$ cat config.mk
export PLATFORM = ihp-sg13g2
export DESIGN_NAME = mul8_share_arbiter
export DESIGN_NICKNAME = d
export VERILOG_FILES = /design/src/rtl/mul8_arb_pkg.sv /design/src/rtl/rr_arbiter.sv /design/src/rtl/mul8_share_arbiter.sv
export SDC_FILE = /design/constraint.sdc
export NUM_CORES = 1
export LEC_CHECK = 0
export BUFFER_PORTS_ARGS = -buffer_cell sg13g2_buf_2
export CAP_MARGIN = 15
export CORE_UTILIZATION = 61
export DETAILED_ROUTE_END_ITERATION = 6
export GPL_ROUTABILITY_DRIVEN = 0
export HOLD_SLACK_MARGIN = 0.02
export PLACE_DENSITY = 0.84
export SLEW_MARGIN = 30
export SYNTH_ARGS = -nofsm -noshare
export SYNTH_HDL_FRONTEND = slang
export SYNTH_SLANG_ARGS = --single-unit
$ cat constraint.sdc
create_clock -name clk -period 3.5 [get_ports clk]
set_clock_uncertainty 0.2 [all_clocks]
set_input_delay 0.7 -clock clk [delete_from_list [all_inputs] [get_ports clk]]
set_output_delay 0.7 -clock clk [all_outputs]
set_load 0.05 [all_outputs]
$ cat src/rtl/mul8_arb_pkg.sv
// Shared constants and operand/product types for the multiplier-sharing arbiter.
package mul8_arb_pkg;

  localparam int unsigned MUL_W        = 8;
  localparam int unsigned PROD_W       = 16;
  localparam int unsigned NREQ_DEFAULT = 4;

  typedef logic signed [MUL_W-1:0]  mul_op_t;
  typedef logic signed [PROD_W-1:0] mul_prod_t;

endpackage

$ cat src/rtl/rr_arbiter.sv
// Wrap-around priority search starting at ptr; returns one-hot grant, its index and an any-grant flag.
module rr_arbiter
  import mul8_arb_pkg::*;
#(
  parameter  int unsigned NREQ = NREQ_DEFAULT,
  localparam int unsigned IDW  = $clog2(NREQ)
) (
  input  logic [NREQ-1:0] req,
  input  logic [IDW-1:0]  ptr,
  output logic [NREQ-1:0] grant,
  output logic [IDW-1:0]  grant_idx,
  output logic            any
);

  always_comb begin
    int unsigned sum;
    logic [IDW-1:0] cand;
    grant     = '0;
    grant_idx = '0;
    any       = 1'b0;
    sum       = 0;
    cand      = '0;
    for (int unsigned k = 0; k < NREQ; k++) begin
      sum = 32'(ptr) + k;
      if (sum >= NREQ) sum = sum - NREQ;
      cand = IDW'(sum);
      if (!any && req[cand]) begin
        grant[cand] = 1'b1;
        grant_idx   = cand;
        any         = 1'b1;
      end
    end
  end

endmodule

$ cat src/rtl/mul8_share_arbiter.sv
// Round-robin sharing of one signed 8x8 multiplier between NREQ requesters, id-tagged responses.
// MUL8_SHARE_ARBITER_BYPASS_S2_EN removes the output register stage (latency 1 instead of 2).
module mul8_share_arbiter
  import mul8_arb_pkg::*;
#(
  parameter  int unsigned NREQ = NREQ_DEFAULT,
  localparam int unsigned IDW  = $clog2(NREQ)
) (
  input  logic                    clk,
  input  logic                    rst,
  input  logic [NREQ-1:0]         req_valid,
  output logic [NREQ-1:0]         req_ready,
  input  logic [NREQ*MUL_W-1:0]   req_a,
  input  logic [NREQ*MUL_W-1:0]   req_b,
  output logic                    resp_valid,
  output logic [IDW-1:0]          resp_id,
  output logic [PROD_W-1:0]       resp_prod,
  output logic                    busy
);

  logic [IDW-1:0]  ptr;
  logic [NREQ-1:0] grant;
  logic [IDW-1:0]  grant_idx;
  logic            any;
  logic            xfer;

  mul_op_t         lane_a [NREQ];
  mul_op_t         lane_b [NREQ];

  mul_op_t         a1, b1;
  logic [IDW-1:0]  id1;
  logic            v1;
  mul_prod_t       prod;

  rr_arbiter #(.NREQ(NREQ)) u_arb (
    .req       (req_valid),
    .ptr       (ptr),
    .grant     (grant),
    .grant_idx (grant_idx),
    .any       (any)
  );

  assign req_ready = rst ? '0 : grant;
  assign xfer      = any & ~rst;

  always_comb begin
    for (int unsigned i = 0; i < NREQ; i++) begin
      lane_a[i] = req_a[i*MUL_W +: MUL_W];
      lane_b[i] = req_b[i*MUL_W +: MUL_W];
    end
  end

  always_ff @(posedge clk) begin
    if (rst) begin
      ptr <= '0;
    end else if (xfer) begin
      ptr <= (32'(grant_idx) == NREQ - 1) ? '0 : grant_idx + 1'b1;
    end
  end

  always_ff @(posedge clk) begin
    if (rst) begin
      v1  <= 1'b0;
      a1  <= '0;
      b1  <= '0;
      id1 <= '0;
    end else begin
      v1 <= xfer;
      if (xfer) begin
        a1  <= lane_a[grant_idx];
        b1  <= lane_b[grant_idx];
        id1 <= grant_idx;
      end
    end
  end

  // Shared signed multiplier; sign-extended operands give the full 16-bit product.
  assign prod = mul_prod_t'(a1) * mul_prod_t'(b1);

`ifdef MUL8_SHARE_ARBITER_BYPASS_S2_EN
  assign resp_valid = v1;
  assign resp_id    = id1;
  assign resp_prod  = prod;
  assign busy       = v1;
`else
  logic v2;

  always_ff @(posedge clk) begin
    if (rst) begin
      v2        <= 1'b0;
      resp_id   <= '0;
      resp_prod <= '0;
    end else begin
      v2 <= v1;
      if (v1) begin
        resp_id   <= id1;
        resp_prod <= prod;
      end
    end
  end

  assign resp_valid = v2;
  assign busy       = v1 | v2;
`endif

endmodule

$ cat ihp-sg13g2_excerpts/config.mk
# Excerpt of ihp-sg13g2/config.mk
# The design's config.mk overrides what is set with ?=.
export DONT_USE_CELLS += \
sg13g2_lgcp_1 \
sg13g2_sighold \
sg13g2_slgcp_1 \
sg13g2_dfrbp_2
export IO_PLACER_V ?= Metal2
export IO_PLACER_H ?= Metal3
export MIN_ROUTING_LAYER    ?= Metal2
export MAX_ROUTING_LAYER    ?= Metal5
$ cat ihp-sg13g2_excerpts/tech.lef
# Excerpt of ihp-sg13g2/lef/sg13g2_tech.lef
LAYER Metal1
  TYPE ROUTING ;
  DIRECTION HORIZONTAL ;
  PITCH 0.42 ;
  WIDTH 0.16 ;
END Metal1
LAYER Metal2
  TYPE ROUTING ;
  DIRECTION VERTICAL ;
  PITCH 0.48 ;
  WIDTH 0.20 ;
END Metal2
LAYER Metal3
  TYPE ROUTING ;
  DIRECTION HORIZONTAL ;
  PITCH 0.42 ;
  WIDTH 0.20 ;
END Metal3
LAYER Metal4
  TYPE ROUTING ;
  DIRECTION VERTICAL ;
  PITCH 0.48 ;
  WIDTH 0.20 ;
END Metal4
LAYER Metal5
  TYPE ROUTING ;
  DIRECTION HORIZONTAL ;
  PITCH 0.42 ;
  WIDTH 0.20 ;
END Metal5
# Excerpt of ihp-sg13g2/lef/sg13g2_stdcell.lef
SITE CoreSite
  CLASS CORE ;
  SIZE 0.48 BY 3.78 ;
END CoreSite
$ cat ihp-sg13g2_excerpts/setRC.tcl
# Excerpt of ihp-sg13g2/setRC.tcl
# kohm/um and pF/um, for estimates until the routed wires are extracted.
set_layer_rc -layer Metal2 -resistance 2.53519E-03 -capacitance 1.69121E-04
set_layer_rc -layer Metal3 -resistance 1.54329E-03 -capacitance 1.82832E-04
set_layer_rc -layer Metal4 -resistance 6.31424E-04 -capacitance 1.66454E-04
set_layer_rc -layer Metal5 -resistance 6.84051E-04 -capacitance 8.57431E-05
set_wire_rc -signal -resistance 2.07259E-03 -capacitance 1.73072E-04
set_wire_rc -clock -resistance 2.48603E-03 -capacitance 1.44812E-04
$ cat ihp-sg13g2_excerpts/cells.lib
/* Parts of the Liberty data used for synthesis and timing (excerpt, values as in the source).
   Cells: for some kinds of gate, the type with the most total area after synthesis of run 1. It
   also covers part of the worst setup path after layout of run 1. Some of that path's arcs have
   their delay table, with only the index points near the path's slews and loads. Where several
   tables fit an arc's edges, the slowest sets its delay; tables that set no delay on this path are
   left out. Everything else is left out. */
/* ihp-sg13g2/lib/sg13g2_stdcell_typ_1p20V_25C.lib */
library (sg13g2_stdcell_typ_1p20V_25C) {
  delay_model : table_lookup;
  capacitive_load_unit (1,pf);
  leakage_power_unit : "1pW";
  time_unit : "1ns";
  voltage_unit : "1V";
  nom_temperature : 25;
  nom_voltage : 1.2;
  operating_conditions (sg13g2_stdcell_typ_1p20V_25C) {
    process : 1;
    temperature : 25;
    voltage : 1.2;
  }
  lu_table_template (TIMING_DELAY_7x7ds1) {
    variable_1 : input_net_transition;
    variable_2 : total_output_net_capacitance;
  }
  cell (sg13g2_a21oi_1) {
    area : 9.072;
    cell_leakage_power : 114.477;
    pin (Y) {
      direction : "output";
      function : "!((A1*A2)+B1)";
    }
    pin (A1) {
      direction : "input";
      capacitance : 0.00301392;
    }
    pin (A2) {
      direction : "input";
      capacitance : 0.00304949;
    }
    pin (B1) {
      direction : "input";
      capacitance : 0.00287829;
    }
  }
  cell (sg13g2_a221oi_1) {
    area : 14.5152;
    pin (Y) {
      direction : "output";
      function : "!((A1*A2)+(B1*B2)+C1)";
      timing () {
        related_pin : "A1";
        timing_sense : negative_unate;
        timing_type : combinational;
        when : "(A2 * !B1 * !B2 * !C1)";
        cell_fall (TIMING_DELAY_7x7ds1) {
          index_1 ("0.174, 0.3294, 0.6408");
          index_2 ("0.001, 0.0234, 0.039");
          values ( \
            "0.111719, 0.232021, 0.300224", \
            "0.147314, 0.294523, 0.372509", \
            "0.197578, 0.389442, 0.485829" \
          );
        }
      }
    }
    pin (A1) {
      direction : "input";
      capacitance : 0.00296655;
    }
    pin (A2) {
      direction : "input";
      capacitance : 0.00300247;
    }
    pin (B1) {
      direction : "input";
      capacitance : 0.00292453;
    }
    pin (B2) {
      direction : "input";
      capacitance : 0.00302059;
    }
    pin (C1) {
      direction : "input";
      capacitance : 0.0028559;
    }
  }
  cell (sg13g2_and2_1) {
    area : 9.072;
    pin (X) {
      direction : "output";
      function : "(A*B)";
      timing () {
        related_pin : "B";
        timing_sense : positive_unate;
        timing_type : combinational;
        cell_fall (TIMING_DELAY_7x7ds1) {
          index_1 ("0.0186, 0.0966, 0.174");
          index_2 ("0.001, 0.0234");
          values ( \
            "0.0614448, 0.117965", \
            "0.0973659, 0.155017", \
            "0.120862, 0.179861" \
          );
        }
      }
    }
    pin (A) {
      direction : "input";
      capacitance : 0.00254256;
    }
    pin (B) {
      direction : "input";
      capacitance : 0.00253612;
    }
  }
  cell (sg13g2_buf_1) {
    area : 7.2576;
    pin (X) {
      direction : "output";
      function : "A";
      timing () {
        related_pin : "A";
        timing_sense : positive_unate;
        timing_type : combinational;
        cell_rise (TIMING_DELAY_7x7ds1) {
          index_1 ("0.0186, 0.0966, 0.174");
          index_2 ("0.039, 0.0648");
          values ( \
            "0.158891, 0.230819", \
            "0.192875, 0.26469", \
            "0.214343, 0.286279" \
          );
        }
      }
    }
    pin (A) {
      direction : "input";
      capacitance : 0.00226339;
    }
  }
  cell (sg13g2_dfrbpq_1) {
    area : 48.9888;
    cell_leakage_power : 510.516;
    pin (Q) {
      direction : "output";
      function : "IQ";
    }
    pin (CLK) {
      direction : "input";
      capacitance : 0.00276968;
    }
    pin (D) {
      direction : "input";
      capacitance : 0.00141962;
    }
    pin (RESET_B) {
      direction : "input";
      capacitance : 0.00508666;
    }
    ff (IQ,IQN) {
      clear : "RESET_B'";
      clocked_on : "CLK";
      next_state : "D";
    }
  }
  cell (sg13g2_nand2_1) {
    area : 7.2576;
    cell_leakage_power : 81.2456;
    pin (Y) {
      direction : "output";
      function : "!(A*B)";
      timing () {
        related_pin : "B";
        timing_sense : negative_unate;
        timing_type : combinational;
        cell_fall (TIMING_DELAY_7x7ds1) {
          index_1 ("0.174, 0.3294, 0.6408");
          index_2 ("0.001, 0.0234");
          values ( \
            "0.0739712, 0.196359", \
            "0.0923331, 0.247586", \
            "0.116725, 0.327295" \
          );
        }
      }
    }
    pin (A) {
      direction : "input";
      capacitance : 0.00288593;
    }
    pin (B) {
      direction : "input";
      capacitance : 0.00297812;
    }
  }
  cell (sg13g2_o21ai_1) {
    area : 9.072;
    pin (Y) {
      direction : "output";
      function : "!((A1+A2)*B1)";
      timing () {
        related_pin : "A2";
        timing_sense : negative_unate;
        timing_type : combinational;
        cell_fall (TIMING_DELAY_7x7ds1) {
          index_1 ("0.174, 0.3294, 0.6408, 1.263");
          index_2 ("0.001, 0.0234, 0.039");
          values ( \
            "0.0752713, 0.197652, 0.26575", \
            "0.0903018, 0.244209, 0.320506", \
            "0.105905, 0.314431, 0.408094", \
            "0.119384, 0.412472, 0.536391" \
          );
        }
      }
    }
    pin (A1) {
      direction : "input";
      capacitance : 0.00337155;
    }
    pin (A2) {
      direction : "input";
      capacitance : 0.0033406;
    }
    pin (B1) {
      direction : "input";
      capacitance : 0.00320963;
    }
  }
  cell (sg13g2_or2_1) {
    area : 9.072;
    pin (X) {
      direction : "output";
      function : "(A+B)";
      timing () {
        related_pin : "B";
        timing_sense : positive_unate;
        timing_type : combinational;
        cell_rise (TIMING_DELAY_7x7ds1) {
          index_1 ("0.174, 0.3294, 0.6408");
          index_2 ("0.001, 0.0234, 0.039");
          values ( \
            "0.107793, 0.174958, 0.218268", \
            "0.137422, 0.208057, 0.251153", \
            "0.17784, 0.256269, 0.299015" \
          );
        }
      }
    }
    pin (A) {
      direction : "input";
      capacitance : 0.00246875;
    }
    pin (B) {
      direction : "input";
      capacitance : 0.00229712;
    }
  }
  cell (sg13g2_xnor2_1) {
    area : 14.5152;
    cell_leakage_power : 194.767;
    pin (Y) {
      direction : "output";
      function : "!(A^B)";
    }
    pin (A) {
      direction : "input";
      capacitance : 0.00562179;
    }
    pin (B) {
      direction : "input";
      capacitance : 0.00508831;
    }
  }
  cell (sg13g2_xor2_1) {
    area : 14.5152;
    pin (X) {
      direction : "output";
      function : "(A^B)";
      timing () {
        related_pin : "B";
        timing_sense : positive_unate;
        timing_type : combinational;
        when : "!A";
        cell_rise (TIMING_DELAY_7x7ds1) {
          index_1 ("0.0966, 0.174, 0.3294");
          index_2 ("0.001, 0.0234");
          values ( \
            "0.106176, 0.236836", \
            "0.127468, 0.258204", \
            "0.158904, 0.289961" \
          );
        }
      }
    }
    pin (A) {
      direction : "input";
      capacitance : 0.00574527;
    }
    pin (B) {
      direction : "input";
      capacitance : 0.00513561;
    }
  }
}
Cells and area after synthesis of run 1, for the excerpt's cell types
{"lib_cell": "dfrbpq_1", "n": 40, "area_um2": 1959.6}
{"lib_cell": "xnor2_1", "n": 77, "area_um2": 1117.7}
{"lib_cell": "nand2_1", "n": 99, "area_um2": 718.5}
{"lib_cell": "a21oi_1", "n": 77, "area_um2": 698.5}
{"lib_cell": "o21ai_1", "n": 74, "area_um2": 671.3}
{"lib_cell": "xor2_1", "n": 31, "area_um2": 450.0}
{"lib_cell": "and2_1", "n": 31, "area_um2": 281.2}
{"lib_cell": "buf_1", "n": 34, "area_um2": 246.8}
{"lib_cell": "a221oi_1", "n": 16, "area_um2": 232.2}
{"lib_cell": "or2_1", "n": 16, "area_um2": 145.2}
{"lib_cell": "types not in the excerpt (28)", "n": 349, "area_um2": 3781.9}
{"lib_cell": "total", "n": 844, "area_um2": 10302.8}

Worst setup path after layout of run 1, arc by arc
Extracted parasitics: loads include the wires, and delays are computed at the effective capacitance, not at the whole load.
{"block": "layout_launch", "path_type": "reg2reg", "launch_clock_arrival_ns": 0.2309}
{"lib_cell": "dfrbpq_1", "arc": "CLK -> Q", "edges": "rise -> rise", "input_wire_delay_ns": 0.0000, "in_slew_ns": 0.0441, "output_load_pF": 0.0200, "arc_delay_ns": 0.2242}
{"lib_cell": "buf_1", "arc": "A -> X", "edges": "rise -> rise", "input_wire_delay_ns": 0.0002, "in_slew_ns": 0.0888, "output_load_pF": 0.0417, "arc_delay_ns": 0.1965}
{"lib_cell": "nand2_1", "arc": "B -> Y", "edges": "rise -> fall", "input_wire_delay_ns": 0.0010, "in_slew_ns": 0.1750, "output_load_pF": 0.0131, "arc_delay_ns": 0.1401}
{"lib_cell": "and2_1", "arc": "B -> X", "edges": "fall -> fall", "input_wire_delay_ns": 0.0001, "in_slew_ns": 0.1050, "output_load_pF": 0.0047, "arc_delay_ns": 0.1094}
{"lib_cell": "o21ai_1", "arc": "A1 -> Y", "edges": "fall -> rise", "input_wire_delay_ns": 0.0000, "in_slew_ns": 0.0274, "output_load_pF": 0.0352, "arc_delay_ns": 0.3085}
{"lib_cell": "o21ai_1", "arc": "A2 -> Y", "edges": "rise -> fall", "input_wire_delay_ns": 0.0005, "in_slew_ns": 0.3685, "output_load_pF": 0.0120, "arc_delay_ns": 0.1707}
{"lib_cell": "a221oi_1", "arc": "B2 -> Y", "edges": "fall -> rise", "input_wire_delay_ns": 0.0001, "in_slew_ns": 0.1217, "output_load_pF": 0.0119, "arc_delay_ns": 0.2416}
{"lib_cell": "xnor2_1", "arc": "B -> Y", "edges": "rise -> fall", "input_wire_delay_ns": 0.0001, "in_slew_ns": 0.2113, "output_load_pF": 0.0107, "arc_delay_ns": 0.1440}
{"lib_cell": "a21o_1", "arc": "B1 -> X", "edges": "fall -> fall", "input_wire_delay_ns": 0.0001, "in_slew_ns": 0.0978, "output_load_pF": 0.0071, "arc_delay_ns": 0.1406}
{"lib_cell": "a221oi_1", "arc": "B1 -> Y", "edges": "fall -> rise", "input_wire_delay_ns": 0.0000, "in_slew_ns": 0.0389, "output_load_pF": 0.0141, "arc_delay_ns": 0.2203}
{"lib_cell": "xor2_1", "arc": "B -> X", "edges": "rise -> rise", "input_wire_delay_ns": 0.0001, "in_slew_ns": 0.2344, "output_load_pF": 0.0169, "arc_delay_ns": 0.2326}
{"lib_cell": "or2_1", "arc": "B -> X", "edges": "rise -> rise", "input_wire_delay_ns": 0.0001, "in_slew_ns": 0.1748, "output_load_pF": 0.0126, "arc_delay_ns": 0.1428}
{"lib_cell": "a221oi_1", "arc": "C1 -> Y", "edges": "rise -> fall", "input_wire_delay_ns": 0.0002, "in_slew_ns": 0.0630, "output_load_pF": 0.0111, "arc_delay_ns": 0.0681}
{"lib_cell": "nor4_2", "arc": "A -> Y", "edges": "fall -> rise", "input_wire_delay_ns": 0.0003, "in_slew_ns": 0.1370, "output_load_pF": 0.0267, "arc_delay_ns": 0.3003}
{"lib_cell": "a221oi_1", "arc": "A1 -> Y", "edges": "rise -> fall", "input_wire_delay_ns": 0.0006, "in_slew_ns": 0.2768, "output_load_pF": 0.0042, "arc_delay_ns": 0.1552}
{"lib_cell": "o21ai_1", "arc": "A1 -> Y", "edges": "fall -> rise", "input_wire_delay_ns": 0.0000, "in_slew_ns": 0.1185, "output_load_pF": 0.0016, "arc_delay_ns": 0.1048}
{"block": "layout_capture", "arrival_time_ns": 3.1340, "required_time_ns": 3.4096, "slack_ns": 0.2756}

==> flow_summary_export.csv, run 1 <==
group,metric,value,unit
critical_path,slowest_delay,310,ps
floorplan,initial_core_util,61.9,%
critical_path,cp_max_fo,8,
cts,clock_latency,240,ps
critical_path,worstPathCellList,"buf_1 -> nand2_1 -> and2_1 -> o21ai_1 -> o21ai_1 -> a221oi_1 -> xnor2_1 -> a21o_1 -> a221oi_1 -> xor2_1 -> or2_1 -> a221oi_1 -> nor4_2 -> a221oi_1 -> o21ai_1",
drt,wl_metal4,1140,um
yosys,synth_area_per_cell,12.2,sq um
finish,layout_common_cells,"nand2_1 (99), buf_2 (96), a21oi_1 (77), xnor2_1 (77), o21ai_1 (74)",
critical_path,cp-end-kind,"register",
grt,grt_pass1_wl,34400,um
drt,drt-pass1-iter-count,5,
cts,cts_setup_buffers,0,
min_path,hp-class,"reg -> reg",
floorplan,dieArea,27200,sq um
critical_path,critPathArrivalTime,3130,ps
power_and_ir_drop,power,1890,uW
floorplan,die_h,165,um
yosys,synth_warnings,1,
floorplan,tap-cell-count,0,
floorplan,die_w,165,um
yosys,netlist_area,10300,sq um
timing,tightest_slew,432,ps
finish,design_area,11300,sq um
critical_path,cp-start-kind,"register",
critical_path,slowest_stage,"o21ai_1",
grt,grt_util_metal3,15.5,%
drt,via_per_inst,6.11,
grt,antenna_found_initial,0,
grt,grt_pass1_vias,5770,
drt,wl,20900,um
finish,drive_gt1_share,12.0,%
drt,drt-wirelength-per-cell,21.3,um
placed_design,dpl_cell_area,11100,sq um
cts,cts_root_buf,"buf_4",
timing,setup_viol,0,
finish,fillCellCount,913,
drt,antenna_left,0,
drt,num_vias,5986,
critical_path,crit_path_frequent_cell,"a221oi_1",
cts,h-tree-depth,3,
grt,grt-ovfl-total,0,
timing,fin_crit_sh,92.1,%
placed_design,dpl.hpwl,17000,um
cts,cts_tree,"done",
run,cap_violations,0,
drt,wl_metal3,8870,um
timing,clock.fmax,0.310,GHz
drt,wl_metal2,10800,um
timing,fin_crit,3220,ps
cts,numCtsBuffers,9,
cts,cts-resized-gates,0,
cts,clkSlewWorstSetupHoldPaths,50,ps
finish,final_common_cell,"nand2_1",
finish,area_growth,9.19,%
timing,drv_slew,0,
timing,slew-limit-headroom,82.8,%
power_and_ir_drop,peakVddDrop,2630,uV
yosys,synth_cell_types,38,
yosys,yosysSeqAreaShare,19.0,%
critical_path,critical_path_class,"reg -> reg",
finish,antenna_cells,0,
cts,ctsLongestPathBuffers,2,
floorplan,core-area,16700,sq um
power_and_ir_drop,powerDensity,168,nW/um^2
status,status,"complete, no violations",
yosys,synth_flop_cell,"dfrbpq_1",
grt,use_metal4,0.254,%
cts,cts_hold_buf,0,
grt,busiest_layer,"Metal2",
cts,clkSinkCount,40,
grt,grt_max_degree,9,
timing,totalNegativeSetupSlack,0,ps
power_and_ir_drop,p_leak,0.383,uW
floorplan,core.rowCount,34,
finish,layout.nets,1051,
yosys,syn-instance-count,844,
drt,dr.first_iter.drc_count,363,
grt,grtUsageTotal,10.7,%
critical_path,worstPathRequired,3410,ps
grt,grtUsagemetal2,28.6,%
timing,hold_violations,0,
yosys,synth_seq_cells,40,
floorplan,ios,94,
placed_design,numPortBuffers,93,
timing,drv_fanout,0,
drt,drcViolationCount,0,
timing,rsz0062_at_grt,"false",
-- cell usage after synthesis, drive strengths merged (26+ instances only) --
cell / instances / area share (%)
mux2: 28 / 4.9
buf: 74 / 7.9
and2: 32 / 2.8
o21ai: 74 / 6.5
a21oi: 78 / 6.9
inv: 26 / 1.4
dfrbpq: 40 / 19
nand2: 105 / 7.6
a22oi: 31 / 3.3
xor2: 31 / 4.4
nor2: 71 / 5.1
xnor2: 77 / 11
-- where the power goes --
group | total [uW] | switching, uW | internal [uW]
clock | 208 | 113 | 94.5
combinational | 943 | 553 | 390
sequential | 735 | 40.2 | 695
-- sequential cells by signal, indices dropped and copies added (netlist names) --
signal,cells
resp_prod,16
a1,8
b1,8
id1,2
ptr,2
resp_id,2
resp_valid,1
v1,1
-- kinds of logic after synthesis --
| logic type | count (synthesis) | share of synthesized area (%) |
|---|---|---|
| xor gates and xnor gates | 108 | 15.2 |
| AOI/OAI and AO/OA | 222 | 21.8 |
| and+or+nand+nor | 343 | 29.0 |
| buffers and inverters | 100 | 9.23 |
| muxes | 30 | 5.67 |
| DFF | 40 | 19.0 |
| other | 1 | 0.0704 |
-- area by class of cell --
type / instances / area, sq um / share of cell area [%]
multi-input cells: 703 / 7390 / 65.7
flip-flops and latches: 40 / 1960 / 17.4
repair buffers: 161 / 1340 / 11.9
tie cells: 40 / 290 / 2.58
inverters: 26 / 142 / 1.26
clock buffers: 9 / 131 / 1.16
-- worst max-delay path: cells and delay by family (launching register included) --
kind                   cells  cell delay (ps)
AO/OA/AOI/OAI              8             1410
AND/OR/NAND/NOR            4              690
XOR/XNOR                   2              370
flip-flops                 1              220
buffers and inverters      1              200
-- routing by layer --
layer	share of wire, %	vias to the layer above
Metal1	-	3140
Metal2	52	2640
Metal3	42	202
Metal4	5.5	4
Metal5	0.12	-
-- worst paths after layout --
kind | startpoint | to | slack [ps] | cells past startpoint
min | resp_prod[11] | resp_prod[11] | 90 | 2
min reg2reg | resp_prod[11] | resp_prod[11] | 90 | 2
max | a1[2] | resp_prod[15] | 280 | 15
max reg2reg | a1[2] | resp_prod[15] | 280 | 15
-- stage by stage --
step	util (%)	instances	setup slack, ps	hold WS [ps]
floorplan	-	883	650	72.9
detailed placement	66.8	970	395	76.5
finish	67.5	979	276	88.1
CTS	67.5	979	322	90.2
global route	67.5	979	46.5	115
global placement	66.8	970	480	75.3
No activity file was read; power rests on OpenSTA's default activity.
==> inputs of run 2 (changes only) <==
--- a/config.mk
+++ b/config.mk
@@ -11,7 +11,7 @@
 export DETAILED_ROUTE_END_ITERATION = 6
 export GPL_ROUTABILITY_DRIVEN = 0
 export HOLD_SLACK_MARGIN = 0.02
-export PLACE_DENSITY = 0.84
+export PLACE_DENSITY_LB_ADDON = 0.08
 export SLEW_MARGIN = 30
 export SYNTH_ARGS = -nofsm -noshare
 export SYNTH_HDL_FRONTEND = slang
==> run 2 against run 1 <==
Against the previous run: clock-buffer cell count unchanged; sequential power about the same; cell area increased by 0.24%; worst hold slack improved by 11 ps; largest cell class unchanged; highest routed layer unchanged.
==> flow_summary_export.csv, run 2 (synthesis results as in run 1) <==
group,metric,value,unit
floorplan,dieArea,27200,sq um
cts,cts_tree,"done",
drt,drt-wirelength-per-cell,21.7,um
drt,dr.first_iter.drc_count,374,
finish,fin_cells,982,
timing,fin_crit_sh,90.4,%
critical_path,worstPathCellList,"buf_1 -> buf_2 -> and4_1 -> nor4_1 -> nor4_1 -> a21oi_1 -> a221oi_1 -> xnor2_1 -> a21o_1 -> a221oi_1 -> xor2_1 -> or4_1 -> a21oi_2 -> nor4_2 -> a221oi_1 -> o21ai_1",
cts,clock_latency,230,ps
grt,grt_pass1_wl,35100,um
timing,slew-limit-headroom,83.8,%
cts,clkSinkCount,40,
drt,num_vias,6001,
critical_path,rr_worst_depth,16,
placed_design,dp.cells,971,
floorplan,core-area,16700,sq um
timing,totalNegativeSetupSlack,0,ps
finish,area_growth,9.46,%
floorplan,die_w,165,um
cts,clkSlewWorstSetupHoldPaths,50,ps
cts,cts_root_buf,"buf_4",
timing,setup_viol,0,
power_and_ir_drop,p_leak,0.392,uW
timing,tightest_slew,405,ps
finish,antenna_cells,0,
cts,numCtsBuffers,9,
grt,antenna_found_initial,0,
finish,design_area,11300,sq um
grt,grtUsageTotal,10.9,%
drt,via_per_inst,6.11,
critical_path,cp_max_fo,8,
floorplan,initial_core_util,61.9,%
finish,layout.nets,1054,
placed_design,numPortBuffers,93,
floorplan,core.rowCount,34,
grt,grt-ovfl-total,0,
power_and_ir_drop,power,1890,uW
timing,hold_violations,0,
timing,rsz0062_at_grt,"false",
grt,grt_max_degree,9,
drt,wl,21400,um
critical_path,worstPathRequired,3400,ps
timing,clock.fmax,0.316,GHz
finish,drive_gt1_share,12.2,%
drt,drcViolationCount,0,
cts,ctsLongestPathBuffers,2,
critical_path,cp-start-kind,"register",
grt,grt_pass1_vias,5870,
floorplan,die_h,165,um
finish,regMostFlops,"resp_prod",
min_path,min_delay_path_depth,2,
finish,fillCellCount,858,
cts,cts-resized-gates,0,
critical_path,cp-end-kind,"register",
finish,layout_common_cells,"nand2_1 (99), buf_2 (99), a21oi_1 (77), xnor2_1 (77), o21ai_1 (74)",
critical_path,slowest_stage,"dfrbpq_1",
drt,drt-pass1-iter-count,4,
timing,fin_crit,3160,ps
floorplan,ios,94,
timing,drv_slew,0,
power_and_ir_drop,peakVddDrop,3970,uV
power_and_ir_drop,powerDensity,168,nW/um^2
status,status,"complete, no violations",
timing,drv_fanout,0,
drt,antenna_left,0,
critical_path,critPathArrivalTime,3070,ps
floorplan,tap-cell-count,0,
critical_path,crit_path_frequent_cell,"a221oi_1",
finish,largest_reg_flops,16,
finish,reg.largest.list,"resp_prod x16, a1 x8, b1 x8",
run,cap_violations,0,
critical_path,slowest_delay,270,ps
placed_design,dpl_cell_area,11100,sq um
min_path,hp-class,"reg -> reg",
cts,h-tree-depth,3,
placed_design,dpl.hpwl,17800,um
critical_path,critical_path_class,"reg -> reg",
-- run 2: cell type report --
| cell class | count | area, sq um | area share, % |
|---|---|---|---|
| Timing Repair Buffer | 164 | 1370 | 12.1 |
| Clock buffer | 9 | 131 | 1.16 |
| Multi-Input combinational cell | 703 | 7390 | 65.5 |
| Sequential cell | 40 | 1960 | 17.4 |
| Inverter | 26 | 142 | 1.25 |
| Tie cell | 40 | 290 | 2.57 |
-- run 2: worst max-delay path: cells and delay by family, from the launching register on --
family / cells / cell delay [ps]
flops: 1 / 270
compound gates: 7 / 980
simple gates: 5 / 870
buf+inv: 2 / 340
xor+xnor: 2 / 390
-- run 2: path summary, 6_finish.rpt --
kind | slack [ps] | start | to
worst min register to register | 100 | resp_prod[11] | resp_prod[11]
worst min-delay path | 100 | resp_prod[11] | resp_prod[11]
worst max register to register | 340 | b1[4] | resp_prod[15]
worst max-delay path | 340 | b1[4] | resp_prod[15]
-- run 2: routing by layer --
layer / track usage (%) / routed length [um]
Metal4: 0.288 / 973
Metal3: 16.1 / 8960
Metal2: 28.5 / 11400
Metal5: 0 / 34
-- run 2: what timing repair did --
item	in CTS	in global routing
hold buffers	0	0
setup endpoints to repair	0	3
setup buffers	0	2
-- run 2: where the power goes --
group | switching, uW | internal, uW
sequential | 38.8 | 695
clock | 111 | 94.5
combinational | 563 | 391
total | 714 | 1180
-- run 2: stage by stage --
step,utilization [%],setup slack [ps],hold slack (ps)
2_1_floorplan,-,650,72.9
3_3_place_gp,66.8,432,76.6
3_5_place_dp,66.8,303,85.4
4_1_cts,67.6,298,98.1
5_1_grt,67.7,105,103
6_report,67.7,336,98.8
==> inputs of run 3 (changes only) <==
--- a/config.mk
+++ b/config.mk
@@ -5,10 +5,10 @@
 export SDC_FILE = /design/constraint.sdc
 export NUM_CORES = 1
 export LEC_CHECK = 0
-export BUFFER_PORTS_ARGS = -buffer_cell sg13g2_buf_2
 export CAP_MARGIN = 15
-export CORE_UTILIZATION = 61
+export CORE_UTILIZATION = 65
 export DETAILED_ROUTE_END_ITERATION = 6
+export DONT_BUFFER_PORTS = 1
 export GPL_ROUTABILITY_DRIVEN = 0
 export HOLD_SLACK_MARGIN = 0.02
 export PLACE_DENSITY_LB_ADDON = 0.08
==> run 3 against run 2 <==
Against the previous run: worst setup slack lost 110 ps; flip-flop and latch count is the same; cell count shrank 10%; routed wire length shrank 2.6%; clock power grew 2%; die area shrank 4.9%; register-to-register slack lost 110 ps; sequential power grew 7.6%; first-iteration DRC count grew 5.1%; fmax shrank 3.3%; total power shrank 2.7%; sequential share of layout area grew 1.5 points; largest power group unchanged; highest routed layer unchanged.
==> flow_summary_export.csv, run 3 (synthesis results as in run 1) <==
group,metric,value,unit
status,status,"complete, no violations",
timing,rsz0062_at_grt,"false",
cts,numCtsBuffers,9,
finish,largest_reg_flops,16,
power_and_ir_drop,p_clk_share,11.4,%
placed_design,dpl_cell_area,10200,sq um
finish,multi_input_area,7390,sq um
drt,drt-wirelength-per-cell,23.6,um
floorplan,core.rowCount,32,
timing,drv_fanout,0,
finish,seq_area,1960,sq um
finish,reg.largest.list,"resp_prod x16, a1 x8, b1 x8",
min_path,hp-class,"reg -> reg",
cts,cts-resized-gates,0,
run,cap_violations,0,
drt,num_vias,5723,
finish,post-route-util,68.4,%
grt,antenna_found_initial,0,
power_and_ir_drop,powerDensity,178,nW/um^2
finish,final_common_cell,"nand2_1",
cts,cts_hold_buf,0,
cts,clock_latency,240,ps
power_and_ir_drop,power,1840,uW
critical_path,worstPathCellList,"buf_1 -> a22oi_1 -> or2_1 -> a221oi_1 -> nand2_1 -> a22oi_1 -> and4_1 -> xnor2_1 -> nand2_1 -> a221oi_1 -> nand2_1 -> a221oi_1 -> nor4_2 -> a221oi_1 -> o21ai_1",
critical_path,slowest_stage,"a221oi_1",
floorplan,core-area,15200,sq um
drt,wl,20800,um
grt,grtUsageTotal,11.0,%
critical_path,crit_family,"compound AO/OA/AOI/OAI gates",
grt,grt-ovfl-total,0,
grt,grt_pass1_wl,34100,um
timing,hold_violations,0,
floorplan,initial_core_util,68.0,%
timing,fin_crit,3270,ps
critical_path,crit_buf_inv,1,
finish,antenna_cells,0,
floorplan,ios,94,
timing,tightest_slew,473,ps
timing,fin_crit_sh,93.5,%
placed_design,numPortBuffers,0,
critical_path,critical_path_class,"reg -> reg",
drt,dr.first_iter.drc_count,393,
grt,grt_max_degree,35,
drt,antenna_left,0,
critical_path,worstPathRequired,3410,ps
power_and_ir_drop,switching_share,38.1,%
finish,design_area,10400,sq um
cts,cts_root_buf,"buf_4",
drt,via_per_inst,6.50,
floorplan,die_w,161,um
finish,layout.nets,952,
cts,ctsLongestPathBuffers,2,
critical_path,critPathArrivalTime,3180,ps
cts,cts_tree,"done",
timing,drv_slew,0,
cts,cts_setup_buffers,0,
power_and_ir_drop,switchingPower,702,uW
critical_path,crit_path_frequent_cell,"a221oi_1",
finish,drive_gt1_share,2.95,%
power_and_ir_drop,peakVddDrop,10300,uV
grt,grt_pass1_vias,5536,
floorplan,die_h,161,um
power_and_ir_drop,p_seq_share,42.9,%
drt,drcViolationCount,0,
power_and_ir_drop,p_leak,0.338,uW
floorplan,dieArea,25900,sq um
cts,h-tree-depth,3,
cts,clkSinkCount,40,
finish,regMostFlops,"resp_prod",
finish,fillCellCount,799,
placed_design,dpl.hpwl,17100,um
critical_path,cp-start-kind,"register",
timing,slew-limit-headroom,81.1,%
power_and_ir_drop,power.combinational.fraction,45.7,%
finish,layout_common_cells,"nand2_1 (99), a21oi_1 (77), xnor2_1 (77)",
cts,clkSlewWorstSetupHoldPaths,50,ps
power_and_ir_drop,p_int,1140,uW
floorplan,tap-cell-count,0,
timing,totalNegativeSetupSlack,0,ps
critical_path,cp_max_fo,8,
timing,clock.fmax,0.306,GHz
drt,drt-pass1-iter-count,5,
finish,area_growth,0.616,%
timing,setup_viol,0,
critical_path,cp-end-kind,"register",
critical_path,slowest_delay,410,ps
run 3: cell count changes in the layout (fill, tap and decap cells not counted), sizes merged:
cell	delta
buf	-102
run 3: worst paths after layout:
kind | slack (ps) | cells past startpoint | to | startpoint
setup / recovery | 230 | 15 | resp_prod[15] | a1[1]
hold / removal | 90 | 2 | resp_id[1] | id1[1]
setup reg to reg | 230 | 15 | resp_prod[15] | a1[1]
hold reg to reg | 90 | 2 | resp_id[1] | id1[1]
run 3: power groups by stage:
stage | Clock [uW] | Sequential, uW | Combinational (uW)
floorplan | 0 | 771 | 747
global placement | 0 | 798 | 795
detailed placement | 0 | 800 | 830
CTS | 217 | 792 | 832
global route | 241 | 797 | 933
finish | 211 | 790 | 843
run 3: tightest hold or removal path: cells and delay by family, from the launching register on:
family	cells	cell delay (ps)
and+or+nand+nor	1	40
AOI/OAI and AO/OA	1	50
DFF	1	180
run 3: routing by layer:
metal,wire length (um),vias up,global-route usage (%),part of all wire [%]
Metal5,31,-,0,0.15
Metal4,1340,2,0.908,6.5
Metal3,8920,249,16.4,43
Metal2,10500,2526,28.0,50
Metal1,-,2946,-,-
run 3: cell type report:
type                       count  share of cell area [%]
timing repair buffer          62                    4.43
sequential                    40                    18.9
inverter                      26                    1.37
multi-input combinational    703                    71.2
clock buffer                   9                    1.26
tie                           40                    2.80
run 3: per-stage QoR:
step           hold WS, ps  instances  setup slack (ps)
2_1_floorplan         72.9        883               650
3_3_place_gp          80.2        871               470
3_5_place_dp          96.3        871               332
4_1_cts               89.8        880               332
5_1_grt                112        880              20.1
6_report              89.9        880               229
